`config.mk`:
```
export PLATFORM = ihp-sg13g2
export DESIGN_NAME = cmos_sccb_config
export DESIGN_NICKNAME = d
export VERILOG_FILES = /design/src/rtl/cmos_sccb_config.sv
export SDC_FILE = /design/constraint.sdc
export NUM_CORES = 1
export LEC_CHECK = 0
export BUFFER_PORTS_ARGS = -buffer_cell sg13g2_buf_2
export CAP_MARGIN = 15
export CORE_UTILIZATION = 30
export DETAILED_ROUTE_END_ITERATION = 8
export PLACE_DENSITY = 0.48
export SYNTH_ARGS = -nofsm -noshare
export SYNTH_HDL_FRONTEND = slang
export SYNTH_SLANG_ARGS = --single-unit
```
`constraint.sdc`:
```
create_clock -name CLK_IN -period 1.9 [get_ports CLK_IN]
set_input_delay 0.095 -clock CLK_IN [delete_from_list [all_inputs] [get_ports CLK_IN]]
set_output_delay 0.095 -clock CLK_IN [all_outputs]
set_load 0.005 [all_outputs]
```
`src/rtl/cmos_sccb_config.sv`:
```
`timescale 1ns/1ps
// SCCB configuration master: sequences sensor power-up, then writes {reg,val}
// pairs from an external table until 16'hFFFF, with 16'hFFF0 as a delay entry.
module cmos_sccb_config #(
  parameter int unsigned CLK_HZ   = 10_000_000,
  parameter int unsigned SCCB_HZ  = 100_000,
  parameter logic [7:0]  DEV_ADDR = 8'h42,
  parameter int unsigned T_RST    = 10_000,
  parameter int unsigned T_INIT   = 10_000,
  parameter int unsigned T_DLY    = 100_000
) (
  input  logic        CLK_IN,
  input  logic        nRST,
  input  logic        start,
  output logic [7:0]  rom_addr,
  input  logic [15:0] rom_data,
  output logic        busy,
  output logic        done,
  output logic        CMOS_SIO_C,
  output logic        CMOS_SIO_D,
  output logic        CMOS_RESET,
  output logic        CMOS_PWDN,
  output logic [3:0]  dbg_state
);
  localparam int unsigned QDIV_RAW = CLK_HZ / (4 * SCCB_HZ);
  localparam int unsigned QDIV     = (QDIV_RAW == 0) ? 1 : QDIV_RAW;
  localparam int unsigned QW       = (QDIV > 1) ? $clog2(QDIV) : 1;

  typedef enum logic [3:0] {
    IDLE     = 4'd0,
    PWR_RST  = 4'd1,
    PWR_WAIT = 4'd2,
    FETCH    = 4'd3,
    START    = 4'd4,
    SHIFT    = 4'd5,
    STOP     = 4'd6,
    GAP      = 4'd7,
    DELAY    = 4'd8,
    DONE     = 4'd9
  } state_t;

  // Handshake: start is a level request honoured only in IDLE or DONE and
  // ignored otherwise; busy covers the whole run and done rises as busy falls.
  state_t        state_q;
  logic [1:0]    arm_q;
  logic [QW-1:0] qcnt_q;
  logic [31:0]   cnt_q;
  logic [1:0]    ph_q;
  logic [4:0]    bit_q;
  logic [26:0]   sh_q;
  logic [7:0]    addr_q;
  logic          sio_c_q, sio_d_q, rst_q, pwdn_q, busy_q, done_q;
  logic          tick, sccb_active;

  assign tick        = (qcnt_q == QW'(QDIV - 1));
  assign sccb_active = (state_q == START) || (state_q == SHIFT) ||
                       (state_q == STOP)  || (state_q == GAP);

  always_ff @(posedge CLK_IN or negedge nRST) begin
    if (!nRST) begin
      state_q <= IDLE;
      arm_q   <= 2'b00;
      qcnt_q  <= '0;
      cnt_q   <= '0;
      ph_q    <= '0;
      bit_q   <= '0;
      sh_q    <= '0;
      addr_q  <= '0;
      sio_c_q <= 1'b1;
      sio_d_q <= 1'b1;
      rst_q   <= 1'b0;
      pwdn_q  <= 1'b1;
      busy_q  <= 1'b0;
      done_q  <= 1'b0;
    end else begin
      // Reset release is retimed so the FSM only moves from the third edge on.
      arm_q <= {arm_q[0], 1'b1};
      if (arm_q[1]) begin
        if (sccb_active) qcnt_q <= tick ? '0 : qcnt_q + QW'(1);
        else             qcnt_q <= '0;
        case (state_q)
          IDLE, DONE: begin
            if (start) begin
              state_q <= PWR_RST;
              busy_q  <= 1'b1;
              done_q  <= 1'b0;
              rst_q   <= 1'b0;
              pwdn_q  <= 1'b0;
              cnt_q   <= '0;
              addr_q  <= '0;
            end
          end
          PWR_RST: begin
            if (cnt_q == T_RST - 1) begin
              state_q <= PWR_WAIT;
              rst_q   <= 1'b1;
              cnt_q   <= '0;
            end else cnt_q <= cnt_q + 32'd1;
          end
          PWR_WAIT: begin
            if (cnt_q == T_INIT - 1) begin
              state_q <= FETCH;
              addr_q  <= '0;
              cnt_q   <= '0;
            end else cnt_q <= cnt_q + 32'd1;
          end
          FETCH: begin
            // rom_data lags rom_addr by one cycle, so decide on the second cycle.
            if (cnt_q == 32'd0) cnt_q <= 32'd1;
            else begin
              cnt_q <= '0;
              if (addr_q == 8'hFF || rom_data == 16'hFFFF) begin
                state_q <= DONE;
                busy_q  <= 1'b0;
                done_q  <= 1'b1;
              end else if (rom_data == 16'hFFF0) begin
                state_q <= DELAY;
              end else begin
                state_q <= START;
                sh_q    <= {DEV_ADDR, 1'b1, rom_data[15:8], 1'b1, rom_data[7:0], 1'b1};
                ph_q    <= '0;
                bit_q   <= '0;
              end
            end
          end
          START: begin
            if (tick) begin
              if (ph_q == 2'd0) begin
                sio_d_q <= 1'b0;
                ph_q    <= 2'd1;
              end else begin
                sio_c_q <= 1'b0;
                ph_q    <= 2'd0;
                state_q <= SHIFT;
              end
            end
          end
          SHIFT: begin
            if (tick) begin
              ph_q <= ph_q + 2'd1;
              case (ph_q)
                2'd0: begin
                  sio_c_q <= 1'b0;
                  sio_d_q <= sh_q[26];
                  sh_q    <= {sh_q[25:0], 1'b1};
                end
                2'd1: sio_c_q <= 1'b1;
                2'd2: sio_c_q <= 1'b1;
                default: begin
                  sio_c_q <= 1'b0;
                  if (bit_q == 5'd26) state_q <= STOP;
                  else bit_q <= bit_q + 5'd1;
                end
              endcase
            end
          end
          STOP: begin
            if (tick) begin
              case (ph_q)
                2'd0: begin
                  sio_d_q <= 1'b0;
                  ph_q    <= 2'd1;
                end
                2'd1: begin
                  sio_c_q <= 1'b1;
                  ph_q    <= 2'd2;
                end
                default: begin
                  sio_d_q <= 1'b1;
                  ph_q    <= 2'd0;
                  state_q <= GAP;
                end
              endcase
            end
          end
          GAP: begin
            if (tick) begin
              ph_q <= ph_q + 2'd1;
              if (ph_q == 2'd3) begin
                state_q <= FETCH;
                addr_q  <= addr_q + 8'd1;
                cnt_q   <= '0;
              end
            end
          end
          DELAY: begin
            if (cnt_q == T_DLY - 1) begin
              state_q <= FETCH;
              addr_q  <= addr_q + 8'd1;
              cnt_q   <= '0;
            end else cnt_q <= cnt_q + 32'd1;
          end
          default: state_q <= IDLE;
        endcase
      end
    end
  end

  assign rom_addr   = addr_q;
  assign busy       = busy_q;
  assign done       = done_q;
  assign CMOS_SIO_C = sio_c_q;
  assign CMOS_SIO_D = sio_d_q;
  assign CMOS_RESET = rst_q;
  assign CMOS_PWDN  = pwdn_q;
  assign dbg_state  = state_q;
endmodule

```
## Word-level counts from Yosys, hierarchy flattened

Cells that the tools add are included.

- Add/sub/neg operators: 5
- Equality and inequality tests: 42
- Muxes and demuxes: 78
- Reduce and logical (&&, ||, !) cells: 31

Operators with widths:

| kind | number |
|---|---|
| 32-bit two-way mux | 5 |
| 32-bit case mux with 5 select lines | 1 |
| 27-bit two-way mux | 5 |
| 4-bit two-way mux | 16 |
| 27-bit case mux with 2 select lines | 1 |
| 5-bit two-way mux | 8 |
| 8-bit two-way mux | 5 |
| 4-bit case mux with 9 select lines | 1 |
| 2-bit inequality test, second input constant | 17 |
| 32-bit by 1-bit adder with 32-bit output, second input constant | 1 |
| 16-bit == test, second input constant | 2 |
| 32-bit by 14-bit == test with 1-bit output, second input constant | 1 |
| 32-bit by 17-bit == test with 1-bit output, second input constant | 1 |
| 32-bit zero test | 1 |
| 8-bit case mux with 4 select lines | 1 |
| 8-bit AND reduction | 3 |
| 7-bit AND reduction | 3 |
| 1-bit two-way mux | 20 |
| 4-bit by 3-bit == test with 1-bit output, second input constant | 4 |
| 15-bit AND reduction | 1 |
| 2-bit two-way mux | 6 |
| 2-bit by 1-bit inequality test with 1-bit output, second input constant | 6 |
| 5-bit by 1-bit adder with 5-bit output, second input constant | 2 |
| 5-bit == test, second input constant | 2 |
| 25 further kinds | 43 |

- Bits in registers: 91
- Output and inout port bits: 18

## Longest topological paths before layout

Gate-level depths: netlist of run 1.

- Word-level depth: 5
- Mapped depth: 11

## Least setup slack after synthesis of run 1

Ideal clock, no wire load.

- Kind: register -> register
- From: reg ph_q[0]
- To: reg state_q[3], in the netlist dbg_state[3]
- Setup time: 0.122 ns
- Data arrival time: 1.289 ns
- Data required time: 1.778 ns
- Setup slack: 0.489 ns
- Stages on the path, launching flop included: 9
- Period minus slack after synthesis: 1.411 ns
- Cell sequence: dfrbpq_1 > buf_16 > nand2_2 > or4_1 > a221oi_1 > buf_4 > and3_2 > and3_2 > mux2_1

- Longest elaborated chain between the ends: 4

Ends and longest elaborated chain:

| item | RTL line | RTL |
|---|---|---|
| start: declaration | 48 | `logic [1:0] ph_q;` |
| start signal: assignment | 140 | `ph_q <= ph_q + 2'd1;` |
| start signal: assignment | 178 | `ph_q <= ph_q + 2'd1;` |
| 2-bit by 1-bit == test with 1-bit output, or another cell as far along | 141, 159 |  |
| 3-bit OR reduction (no line) or 2-bit OR reduction (tied branches) | - |  |
| 2-bit inequality test (no line) | - |  |
| 15-bit AND reduction (no line) * | - |  |
| end signal: assignment | 134 | `state_q <= SHIFT;` |
| end signal: assignment | 151 | `if (bit_q == 5'd26) state_q <= STOP;` |
| end signal: assignment | 171 | `state_q <= GAP;` |
| end: declaration | 44 | `state_t state_q;` |

Mark *: on every way between the ends. The rest lies on a longest branch, timed or not.
A chain may end at the register's enable or synchronous reset.

## Final worst setup path of run 1

- From: reg ph_q[1]
- To: reg cnt_q[27]

- Longest elaborated chain between the ends: 3

Ends and longest elaborated chain:

| item | RTL line | RTL |
|---|---|---|
| 2-bit == test | 179 | `if (ph_q == 2'd3) begin` |
| 2-bit by 1-bit inequality test with 1-bit output (no line) | - |  |
| 5-bit AND reduction (no line) | - |  |
| end signal: assignment | 98 | `end else cnt_q <= cnt_q + 32'd1;` |
| end signal: assignment | 105 | `end else cnt_q <= cnt_q + 32'd1;` |
| end signal: assignment | 191 | `end else cnt_q <= cnt_q + 32'd1;` |
| end: declaration | 47 | `logic [31:0] cnt_q;` |

Every way passes these cells.

==> run_results.csv, run 1 <==
group,metric,value,unit
pwr,swShare,0.256,
outcome,violations,"fanout limit",
pwr,p_switching,1.84,mW
die,dieArea,46400,µm²
worst_hold_path,hold_class,"primary input to asynchronous set/reset pin",
route,viasPerCell,6.66,
route,drt_iter0_drc,252,
die,start_util,0.305,
die,die_x,215,µm
sta,fin_crit_sh,0.907,
global_routing,grt-busiest-layer,"Metal2",
clock_tree,cts_sinks,91,
final_layout,stdcell_area,10700,µm²
sta,fin_ws,177,ps
sta,fmax,580,MHz
logic_synthesis,ys_warn_count,1,
setup_path,crit_path_end_kind,"flop",
logic_synthesis,avgSynthCellArea,17.0,µm²
pwr,seq_power_share,0.486,
clock_tree,clock_path_buffers,2,
final_layout,fin_util,0.336,
place,place_area,9920,µm²
pwr,p_int,5.35,mW
clock_tree,clockRootBuffer,"buf_8",
sta,worst_hold_slack,54.5,ps
final_layout,drive_gt1_frac,0.128,
global_routing,grtUsageTotal,0.0542,
place,portBuffers,36,
setup_path,start_kind,"flop",
setup_path,rr_endpoint,"cnt_q[27]",
die,die_h,215,µm
logic_synthesis,ys_ff_latch,91,
place,dp_hpwl,13800,µm
logic_synthesis,synth_fp_nets,593,
logic_synthesis,synthTopCellsByArea,"dfrbpq_1 46%, mux2_1 8.6%, o21ai_1 4.4%",
setup_path,crit_required,2080,ps
pwr,ir_drop,6.77,mV
global_routing,antenna_found_initial,0,
global_routing,use_metal3,0.0821,
route,drt_pass1_iterations,4,
pwr,power.share.clock,0.259,
setup_path,arrival,1910,ps
sta,drv_slew,0,
die,placementRows,47,
final_layout,layout_common_cells,"91 x dfrbpq_1, 49 x buf_1, 47 x o21ai_1, 46 x mux2_1, 45 x nor2_1",
job,max_cap_viol_count,0,
global_routing,grt_pass1_vias,4410,
global_routing,grt_max_degree,17,
die,ios,37,
logic_synthesis,yosys.area.top_type_share,0.457,
sta,rsz0062_at_grt,"yes",
outcome,status,"finished with violations",
logic_synthesis,synth_seq_area_share,0.457,
route,drc,0,
place,pre_cts_ws,125,ps
global_routing,grt_pass1_wl,28700,µm
sta,drv_fanout,1,
setup_path,r2r_slack,180,ps
logic_synthesis,synthDistinctLibCells,41,
final_layout,nNetsFinal,665,
route,routedWlPerCell,27.7,µm
pwr,comb_power_share,0.255,
global_routing,gr-total-overflow,0,
place,place.gp.congestion,0.440,
sta,finalHoldViolations,0,
sta,setup_viol,0,
logic_synthesis,netlist_instances,574,
clock_tree,clkTransAtPathRegs,30,ps
sta,fin_setup_tns,0,ps
setup_path,r2r_cells,9,
route,drtAntennaViolNets,0,
setup_path,critPathKind,"flop to flop",
final_layout,final_common_cell,"dfrbpq_1",
logic_synthesis,yosys.area.top_type,"dfrbpq_1",
final_layout,syn_to_final_growth,10.0,%
sta,worst_slew_pin_slew,363,ps
setup_path,r2r_start,"ph_q[1]",
sta,slew_headroom,0.855,
route,route.vias.total,4321,
route,routed_wl,18000,µm
die,tapCellCount,0,
die,core_area,32000,µm²
global_routing,use_metal4,0,
sta,finalCriticalPeriod,1720,ps
global_routing,gr-usage-metal2,0.140,
sta,skew,3.21,ps
setup_path,crit_start,"ph_q[1]",
final_layout,insertedDiodeCount,0,
setup_path,cp_max_fo,8,
clock_tree,cts_buffers,17,
clock_tree,clk_latency,300,ps
pwr,p_per_area,670,nW/µm²
logic_synthesis,syn_area,9760,µm²
clock_tree,htree_levels,4,
pwr,leakage,1380,nW
clock_tree,cts_tree,"built",
[worst max path at each step]
stage,to,depth (start not counted)
after global routing,cnt_q[12],9
after floorplan,dbg_state[3],8
after global placement,cnt_q[27],9
final,cnt_q[27],9
after CTS,cnt_q[12],9
after detailed placement,cnt_q[31],9
[through the flow]
stage | cells | power, mW
floorplan | 574 | 5.00
global placement | 624 | 5.31
detailed placement | 624 | 5.34
CTS | 647 | 7.24
global route | 649 | 7.57
finish | 649 | 7.19
[worst max-delay path, cell delays in order (launching register included)]
cell	delay, ps
dfrbpq_1	260
nand2_2	120
or4_1	210
a221oi_1	160
buf_2	160
buf_2	150
nand4_1	110
buf_1	170
nor3_2	100
mux2_1	170
[flip-flops by register name (all words and copies together) (netlist names), 2 cells and up]
signal / flops
qcnt_q: 5
arm_q: 2
rom_addr: 8
ph_q: 2
dbg_state: 4
cnt_q: 32
bit_q: 5
sh_q: 27
[cell type report]
| class | count | area (µm²) |
|---|---|---|
| fill | 2084 | 21200 |
| multi-input combinational | 419 | 4580 |
| sequential | 91 | 4460 |
| timing repair buffer | 95 | 795 |
| clock buffer | 17 | 749 |
| inverter | 21 | 114 |
| clock inverter | 5 | 27.2 |
| tie | 1 | 7.26 |
[Yosys cell counts]
master and count:
mux2_2 1, o21ai_1 47, nor3_2 4, nor2_2 1, nor3_1 17, nand3b_1 5, and3_1 7, a21oi_1 28
a21oi_2 5, inv_1 21, xnor2_1 2, dfrbpq_1 91, a22oi_1 11, and2_1 22, a221oi_1 3, tiehi 1
nor4_2 1, or2_1 5, nand2_1 26, nor2_1 45, buf_1 10, nor2b_2 1, nand3_1 23, buf_4 8
or3_2 3, and3_2 2, or3_1 15, buf_2 14, nand2b_2 1, xor2_1 14, nor4_1 10, nand2_2 2
buf_16 2, nand4_1 27, buf_8 8, mux2_1 46, and4_1 5, nand2b_1 15, nor2b_1 10, a21o_1 13
or4_1 2
[power by group through the flow]
| stage | clock (mW) | combinational (mW) | sequential, mW |
|---|---|---|---|
| after floorplan | 0 | 1.58 | 3.42 |
| after global placement | 0 | 1.80 | 3.50 |
| after detailed placement | 0 | 1.82 | 3.51 |
| after CTS | 1.91 | 1.83 | 3.49 |
| after global routing | 1.99 | 2.04 | 3.54 |
| final | 1.87 | 1.83 | 3.49 |
[per-layer routing]
layer   part of all wire  routed length, µm  up-vias
Metal2              0.56              10200     2011
Metal3              0.42               7630       58
Metal5                 0                  0        -
Metal4             0.011                206        0
Metal1                 -                  -     2252
[cells by family after synthesis]
| family | after synthesis | share of synthesized area |
|---|---|---|
| flops | 91 | 0.457 |
| mux | 47 | 0.0876 |
| xor+xnor | 16 | 0.0238 |
| buf+inv | 63 | 0.0727 |
| other cells | 1 | 0.000744 |
| compound gates | 107 | 0.111 |
| simple gates | 249 | 0.247 |
[what timing repair did]
action                                  4_1_cts  5_1_grt
hold buffers                                  1        0
endpoints found under the setup margin        0       32
endpoints found under the hold margin         1        0
setup buffers                                 0        2
gates resized for setup                       0        2
(Power assumes the default switching activity.)
==> run 2, diff against run 1 <==
--- a/config.mk
+++ b/config.mk
@@ -5,11 +5,14 @@
 export SDC_FILE = /design/constraint.sdc
 export NUM_CORES = 1
 export LEC_CHECK = 0
+export ABC_AREA = 1
 export BUFFER_PORTS_ARGS = -buffer_cell sg13g2_buf_2
 export CAP_MARGIN = 15
 export CORE_UTILIZATION = 30
 export DETAILED_ROUTE_END_ITERATION = 8
 export PLACE_DENSITY = 0.48
+export SETUP_SLACK_MARGIN = 0.2
+export SLEW_MARGIN = 30
 export SYNTH_ARGS = -nofsm -noshare
 export SYNTH_HDL_FRONTEND = slang
 export SYNTH_SLANG_ARGS = --single-unit
==> run 2 against run 1 <==
The run still ends with fanout limit unresolved; synthesized cell count is 19% higher; register-to-register slack better by 160 ps; global-route usage is 0.14 points higher; final cell count is 21% higher; worst setup slack better by 160 ps; final area is 2.0% higher.
==> run_results.csv, run 2 <==
group,metric,value,unit
clock_tree,clk_latency,300,ps
sta,slew_headroom,0.888,
final_layout,nNetsFinal,803,
logic_synthesis,yosys.area.top_type,"dfrbpq_1",
logic_synthesis,ys_ff_latch,91,
sta,worst_hold_slack,54.0,ps
setup_path,crit_start,"dbg_state[2]",
sta,drv_slew,0,
setup_path,arrival,1730,ps
logic_synthesis,yosys.area.top_type_share,0.469,
pwr,ir_drop,15.1,mV
setup_path,rr_endpoint,"rom_addr[4]",
outcome,status,"finished with violations",
global_routing,grt_max_degree,17,
clock_tree,clockRootBuffer,"buf_8",
sta,worst_slew_pin_slew,282,ps
final_layout,seqCellArea,4470,µm²
sta,fin_crit_sh,0.821,
route,wl_metal4,377,µm
sta,rsz0062_at_grt,"no",
die,placementRows,46,
route,viasPerCell,6.01,
pwr,leakage,1290,nW
final_layout,multi_input_comb_area,4360,µm²
pwr,p_per_area,426,nW/µm²
setup_path,crit_required,2070,ps
place,dp_hpwl,14300,µm
route,wl_metal3,8490,µm
global_routing,antenna_found_initial,0,
logic_synthesis,synth_fp_nets,701,
sta,skew,4.04,ps
job,max_cap_viol_count,0,
logic_synthesis,synth_common_cells,"150 x nand2_1, 91 x dfrbpq_1, 89 x nor2_1",
final_layout,drive_gt1_frac,0.144,
setup_path,cp_max_fo,8,
route,route.vias.total,4729,
sta,finalCriticalPeriod,1560,ps
logic_synthesis,synthDistinctLibCells,31,
logic_synthesis,netlist_instances,682,
route,routed.top_layer,"Metal5",
clock_tree,ctsHoldBuffers,0,
outcome,violations,"fanout limit",
final_layout,insertedDiodeCount,0,
route,wl_metal2,9550,µm
die,start_util,0.308,
sta,fin_setup_tns,0,ps
logic_synthesis,avgSynthCellArea,13.9,µm²
clock_tree,cts_sinks,91,
final_layout,largest_reg_flops,32,
global_routing,gr-total-overflow,0,
global_routing,grtUsageTotal,0.0555,
clock_tree,cts_buffers,17,
logic_synthesis,synthFlopType,"dfrbpq_1",
final_layout,largest-register,"cnt_q",
die,die_h,213,µm
sta,setup_viol,0,
route,drc,0,
route,routedWlPerCell,23.4,µm
setup_path,start_kind,"flop",
setup_path,r2r_start,"dbg_state[2]",
sta,drv_fanout,1,
die,ios,37,
worst_hold_path,hold_class,"primary input to asynchronous set/reset pin",
clock_tree,clock_path_buffers,2,
setup_path,r2r_slack,340,ps
route,drt_pass1_iterations,4,
final_layout,syn_to_final_growth,15.2,%
final_layout,layout_common_cells,"147 x nand2_1, 87 x dfrbpq_1, 86 x nor2_1, 83 x inv_1, 56 x buf_1",
die,core_area,30900,µm²
logic_synthesis,yosysMostFrequentCell,"nand2_1",
final_layout,stdcell_area,10900,µm²
sta,fmax,641,MHz
route,drt_iter0_drc,238,
setup_path,crit_path_end_kind,"flop",
place,place.gp.congestion,0.505,
global_routing,grt_pass1_vias,4850,
setup_path,critPathKind,"flop to flop",
die,die_x,213,µm
setup_path,endpoint,"rom_addr[4]",
global_routing,grt_pass1_wl,29400,µm
die,dieArea,45400,µm²
clock_tree,cts_tree,"built",
sta,finalHoldViolations,0,
logic_synthesis,ys_warn_count,1,
place,portBuffers,36,
logic_synthesis,syn_area,9500,µm²
setup_path,r2r_cells,12,
clock_tree,clkTransAtPathRegs,30,ps
route,drtAntennaViolNets,0,
clock_tree,htree_levels,4,
final_layout,final_common_cell,"nand2_1",
die,tapCellCount,0,
final_layout,num-fill-cells,2033,
logic_synthesis,synth_seq_area_share,0.469,
route,routed_wl,18400,µm
place,place_area,9960,µm²
logic_synthesis,synthTopCellsByArea,"dfrbpq_1 47%, nand2_1 11%, nor2_1 6.8%",
[run 2: worst max-delay path, cell delays in order (launching register included)]
cell and delay [ps]:
dfrbpq_1 240, nand2_2 130, nor2_2 110, inv_2 50, nand2_2 40, buf_1 170, nor2_1 60, nand2_1 70
nand3_1 160, nor2b_2 120, buf_2 150, nand3_1 90, o21ai_1 50
[run 2: cell type report]
| type | count | share of cell area |
|---|---|---|
| repair buffers | 107 | 0.0809 |
| clock inverters | 5 | 0.00249 |
| inverters | 82 | 0.0418 |
| tie cells | 1 | 0.000663 |
| clock buffers | 17 | 0.0684 |
| flip-flops and latches | 91 | 0.408 |
| multi-input cells | 484 | 0.398 |
[run 2: kinds of logic after synthesis]
group,after synthesis,synth area share
other,1,0.000764
DFF,91,0.469
buffers and inverters,106,0.0764
xor gates and xnor gates,1,0.00153
AOI/OAI and AO/OA,66,0.0664
muxes,15,0.0286
and+or+nand+nor,402,0.357
[run 2: per-layer routing]
layer | GRT usage | vias up
Metal1 | - | 2518
Metal2 | 0.131 | 2127
Metal3 | 0.0945 | 81
Metal4 | 0.000487 | 3
Metal5 | 0 | -
[run 2: report_power, final]
group,total (mW),switching [mW],internal (mW)
Combinational,0.150,0.0907,0.0588
Sequential,2.64,0.0335,2.61
Clock,1.87,0.602,1.27
[run 2: worst min-delay path by stage]
stage                         from         to  slack (ps)
final                         nRST  cnt_q[31]          50
after global routing          nRST  cnt_q[31]          50
after CTS                     nRST  cnt_q[31]          50
after detailed placement  arm_q[0]   arm_q[1]         190
after global placement    arm_q[0]   arm_q[1]         190
after floorplan           arm_q[0]   arm_q[1]         180
[run 2: through the flow]
| step | setup slack, ps | utilization | std cells | total power [mW] |
|---|---|---|---|---|
| floorplan | 536 | - | 682 | 2.73 |
| global placement | 150 | 0.322 | 748 | 2.81 |
| detailed placement | 80.8 | 0.322 | 748 | 2.81 |
| CTS | 200 | 0.349 | 773 | 4.70 |
| global route | 159 | 0.355 | 787 | 4.80 |
| finish | 341 | 0.355 | 787 | 4.67 |
[run 2: repair_timing]
action	CTS	global route
setup buffers	3	14
pin swaps	1	4
resized for setup	5	23
endpoints found under the setup margin	26	59
==> run 3, diff against run 2 <==
==> constraint.sdc (replaced) <==
create_clock -name CLK_IN -period 1.5 [get_ports CLK_IN]
set_input_delay 0.075 -clock CLK_IN [delete_from_list [all_inputs] [get_ports CLK_IN]]
set_output_delay 0.075 -clock CLK_IN [all_outputs]
set_load 0.005 [all_outputs]
==> run 3 against run 2 <==
The run still ends with fanout limit unresolved; first-iteration DRC count grew 26%; hold slack got worse by 13 ps; power increased by 31%; count of clock-buffer cells in the layout up 9; utilization rose by 7.7 points; non-clock buffer count rose by 134; sequential share of layout area fell by 7.0 points; combinational power increased by 93%; critical path depth rose by 2; via count rose by 14%; sequential power increased by 28%; routed wire length rose by 18%; critical path type unchanged.
==> run_results.csv, run 3 (synthesis results as in run 2) <==
group,metric,value,unit
place,place_area,10400,µm²
sta,drv_fanout,1,
die,die_x,213,µm
final_layout,fin_util,0.432,
setup_path,start_kind,"flop",
route,routed_wl,21800,µm
route,viasPerCell,5.78,
global_routing,grtUsageTotal,0.0618,
die,ios,37,
clock_tree,cts_tree,"built",
sta,skew,5.48,ps
place,portBuffers,36,
global_routing,gr-total-overflow,0,
route,wl_metal4,866,µm
die,tapCellCount,0,
die,start_util,0.308,
sta,worst_hold_slack,41.2,ps
place,place.gp.congestion,0.506,
setup_path,crit_chain,"buf_2 > nor2_2 > nand2_2 > nand2_2 > nor2_2 > inv_2 > nand3_1 > buf_8 > nor2_2 > nand2b_2 > nor2_2 > buf_1 > buf_1 > nor3_2",
final_layout,nNetsFinal,937,
final_layout,syn_to_final_growth,40.3,%
setup_path,critPathKind,"flop to flop",
outcome,status,"finished with violations",
pwr,power.share.clock,0.404,
die,placementRows,46,
clock_tree,htree_levels,4,
sta,worst_slew_pin_slew,242,ps
outcome,violations,"fanout limit",
job,max_cap_viol_count,0,
pwr,seq_power_share,0.549,
global_routing,antenna_found_initial,0,
global_routing,grt_pass1_vias,5253,
final_layout,insertedDiodeCount,0,
die,die_h,213,µm
route,wl_metal2,11400,µm
final_layout,largest_reg_flops,32,
clock_tree,clockRootBuffer,"buf_8",
global_routing,grt_max_degree,17,
clock_tree,cts_buffers,17,
sta,finalHoldViolations,0,
die,core_area,30900,µm²
route,drc,0,
final_layout,drive_gt1_frac,0.408,
setup_path,crit_path_end_kind,"flop",
pwr,p_switching,1.01,mW
setup_path,cp_max_fo,6,
final_layout,largest-register,"cnt_q",
clock_tree,clk_latency,310,ps
sta,fmax,688,MHz
final_layout,stdcell_area,13300,µm²
final_layout,layout_common_cells,"151 x buf_1, 110 x nand2_2, 70 x buf_2, 69 x dfrbpq_1, 64 x inv_1",
sta,drv_slew,0,
pwr,p_per_area,460,nW/µm²
route,drtAntennaViolNets,0,
pwr,swShare,0.164,
final_layout,final_common_cell,"buf_1",
clock_tree,clock_path_buffers,2,
pwr,comb_power_share,0.047,
sta,slew_headroom,0.903,
pwr,ir_drop,12.2,mV
setup_path,max_stage_delay,200,ps
sta,finalCriticalPeriod,1450,ps
route,route.vias.total,5372,
global_routing,grt_pass1_wl,32700,µm
place,dp_hpwl,15000,µm
worst_hold_path,hold_class,"primary input to asynchronous set/reset pin",
setup_path,crit_required,1690,ps
route,drt_iter0_drc,300,
setup_path,arrival,1650,ps
clock_tree,clkTransAtPathRegs,30,ps
sta,setup_viol,0,
die,dieArea,45400,µm²
route,drt_pass1_iterations,4,
setup_path,crit_slowest_cell,"dfrbpq_2",
sta,rsz0062_at_grt,"yes",
pwr,p_int,5.12,mW
route,routedWlPerCell,23.5,µm
route,wl_metal3,9510,µm
pwr,leakage,1180,nW
setup_path,crit_path_frequent_cell,"nor2_2",
clock_tree,cts_sinks,91,
sta,fin_crit_sh,0.970,
run 3: changes by cell type in the layout (fill, tap and decap cells not counted), sizes merged:
cell,delta
buf,+143
run 3: path summary, 6_finish.rpt:
kind | start | end | slack (ps) | cells after the start
worst max-delay path | dbg_state[1] | cnt_q[9] | 50 | 14
worst min-delay path | nRST | cnt_q[31] | 40 | 1
worst max register to register | dbg_state[1] | cnt_q[9] | 50 | 14
worst min register to register | arm_q[0] | arm_q[1] | 190 | 0
max in group asynchronous | nRST | sh_q[16] | 920 | 3
min in group CLK_IN | rom_data[15] | sh_q[17] | 60 | 4
run 3: critical path: cells and delay by family, from the launching register on:
family        cells  cell delay (ps)
flops             1              200
simple gates      9              700
buf+inv           5              430
run 3: repair_timing:
item                       in CTS  in global routing
setup buffers                  65                 46
gates resized for setup        85                206
pin swaps                      33                 65
setup endpoints to repair      76                 82
hold buffers                    0                  0
run 3: through the flow:
stage	instances	total power [mW]	TNS, ps	setup slack, ps
finish	930	6.13	0	45.6
global route	930	6.31	-295	-58.5
CTS	884	6.12	0	119
detailed placement	788	3.57	0	9.46
global placement	788	3.57	0	39.9
floorplan	682	3.46	0	146
run 3: power by group through the flow:
stage               Sequential, mW  Clock [mW]  Combinational, mW
finish                        3.37        2.48              0.289
global route                  3.37        2.63              0.315
CTS                           3.35        2.53              0.236
detailed placement            3.37           0              0.206
global placement              3.37           0              0.203
floorplan                     3.36           0              0.100
run 3: routing by layer:
layer / vias to the layer above / part of all wire / GRT usage
Metal5: - / 0.00055 / 0
Metal1: 2808 / - / -
Metal4: 6 / 0.040 / 0.000487
Metal2: 2410 / 0.52 / 0.146
Metal3: 148 / 0.44 / 0.104
run 3: area by class of cell:
class	instances	area, µm²
Clock buffer	26	815
Inverter	82	499
Fill cell	1918	17600
Timing Repair Buffer	241	2350
Clock inverter	5	27.2
Multi-Input combinational cell	484	5130
Tie cell	1	7.26
Sequential cell	91	4500
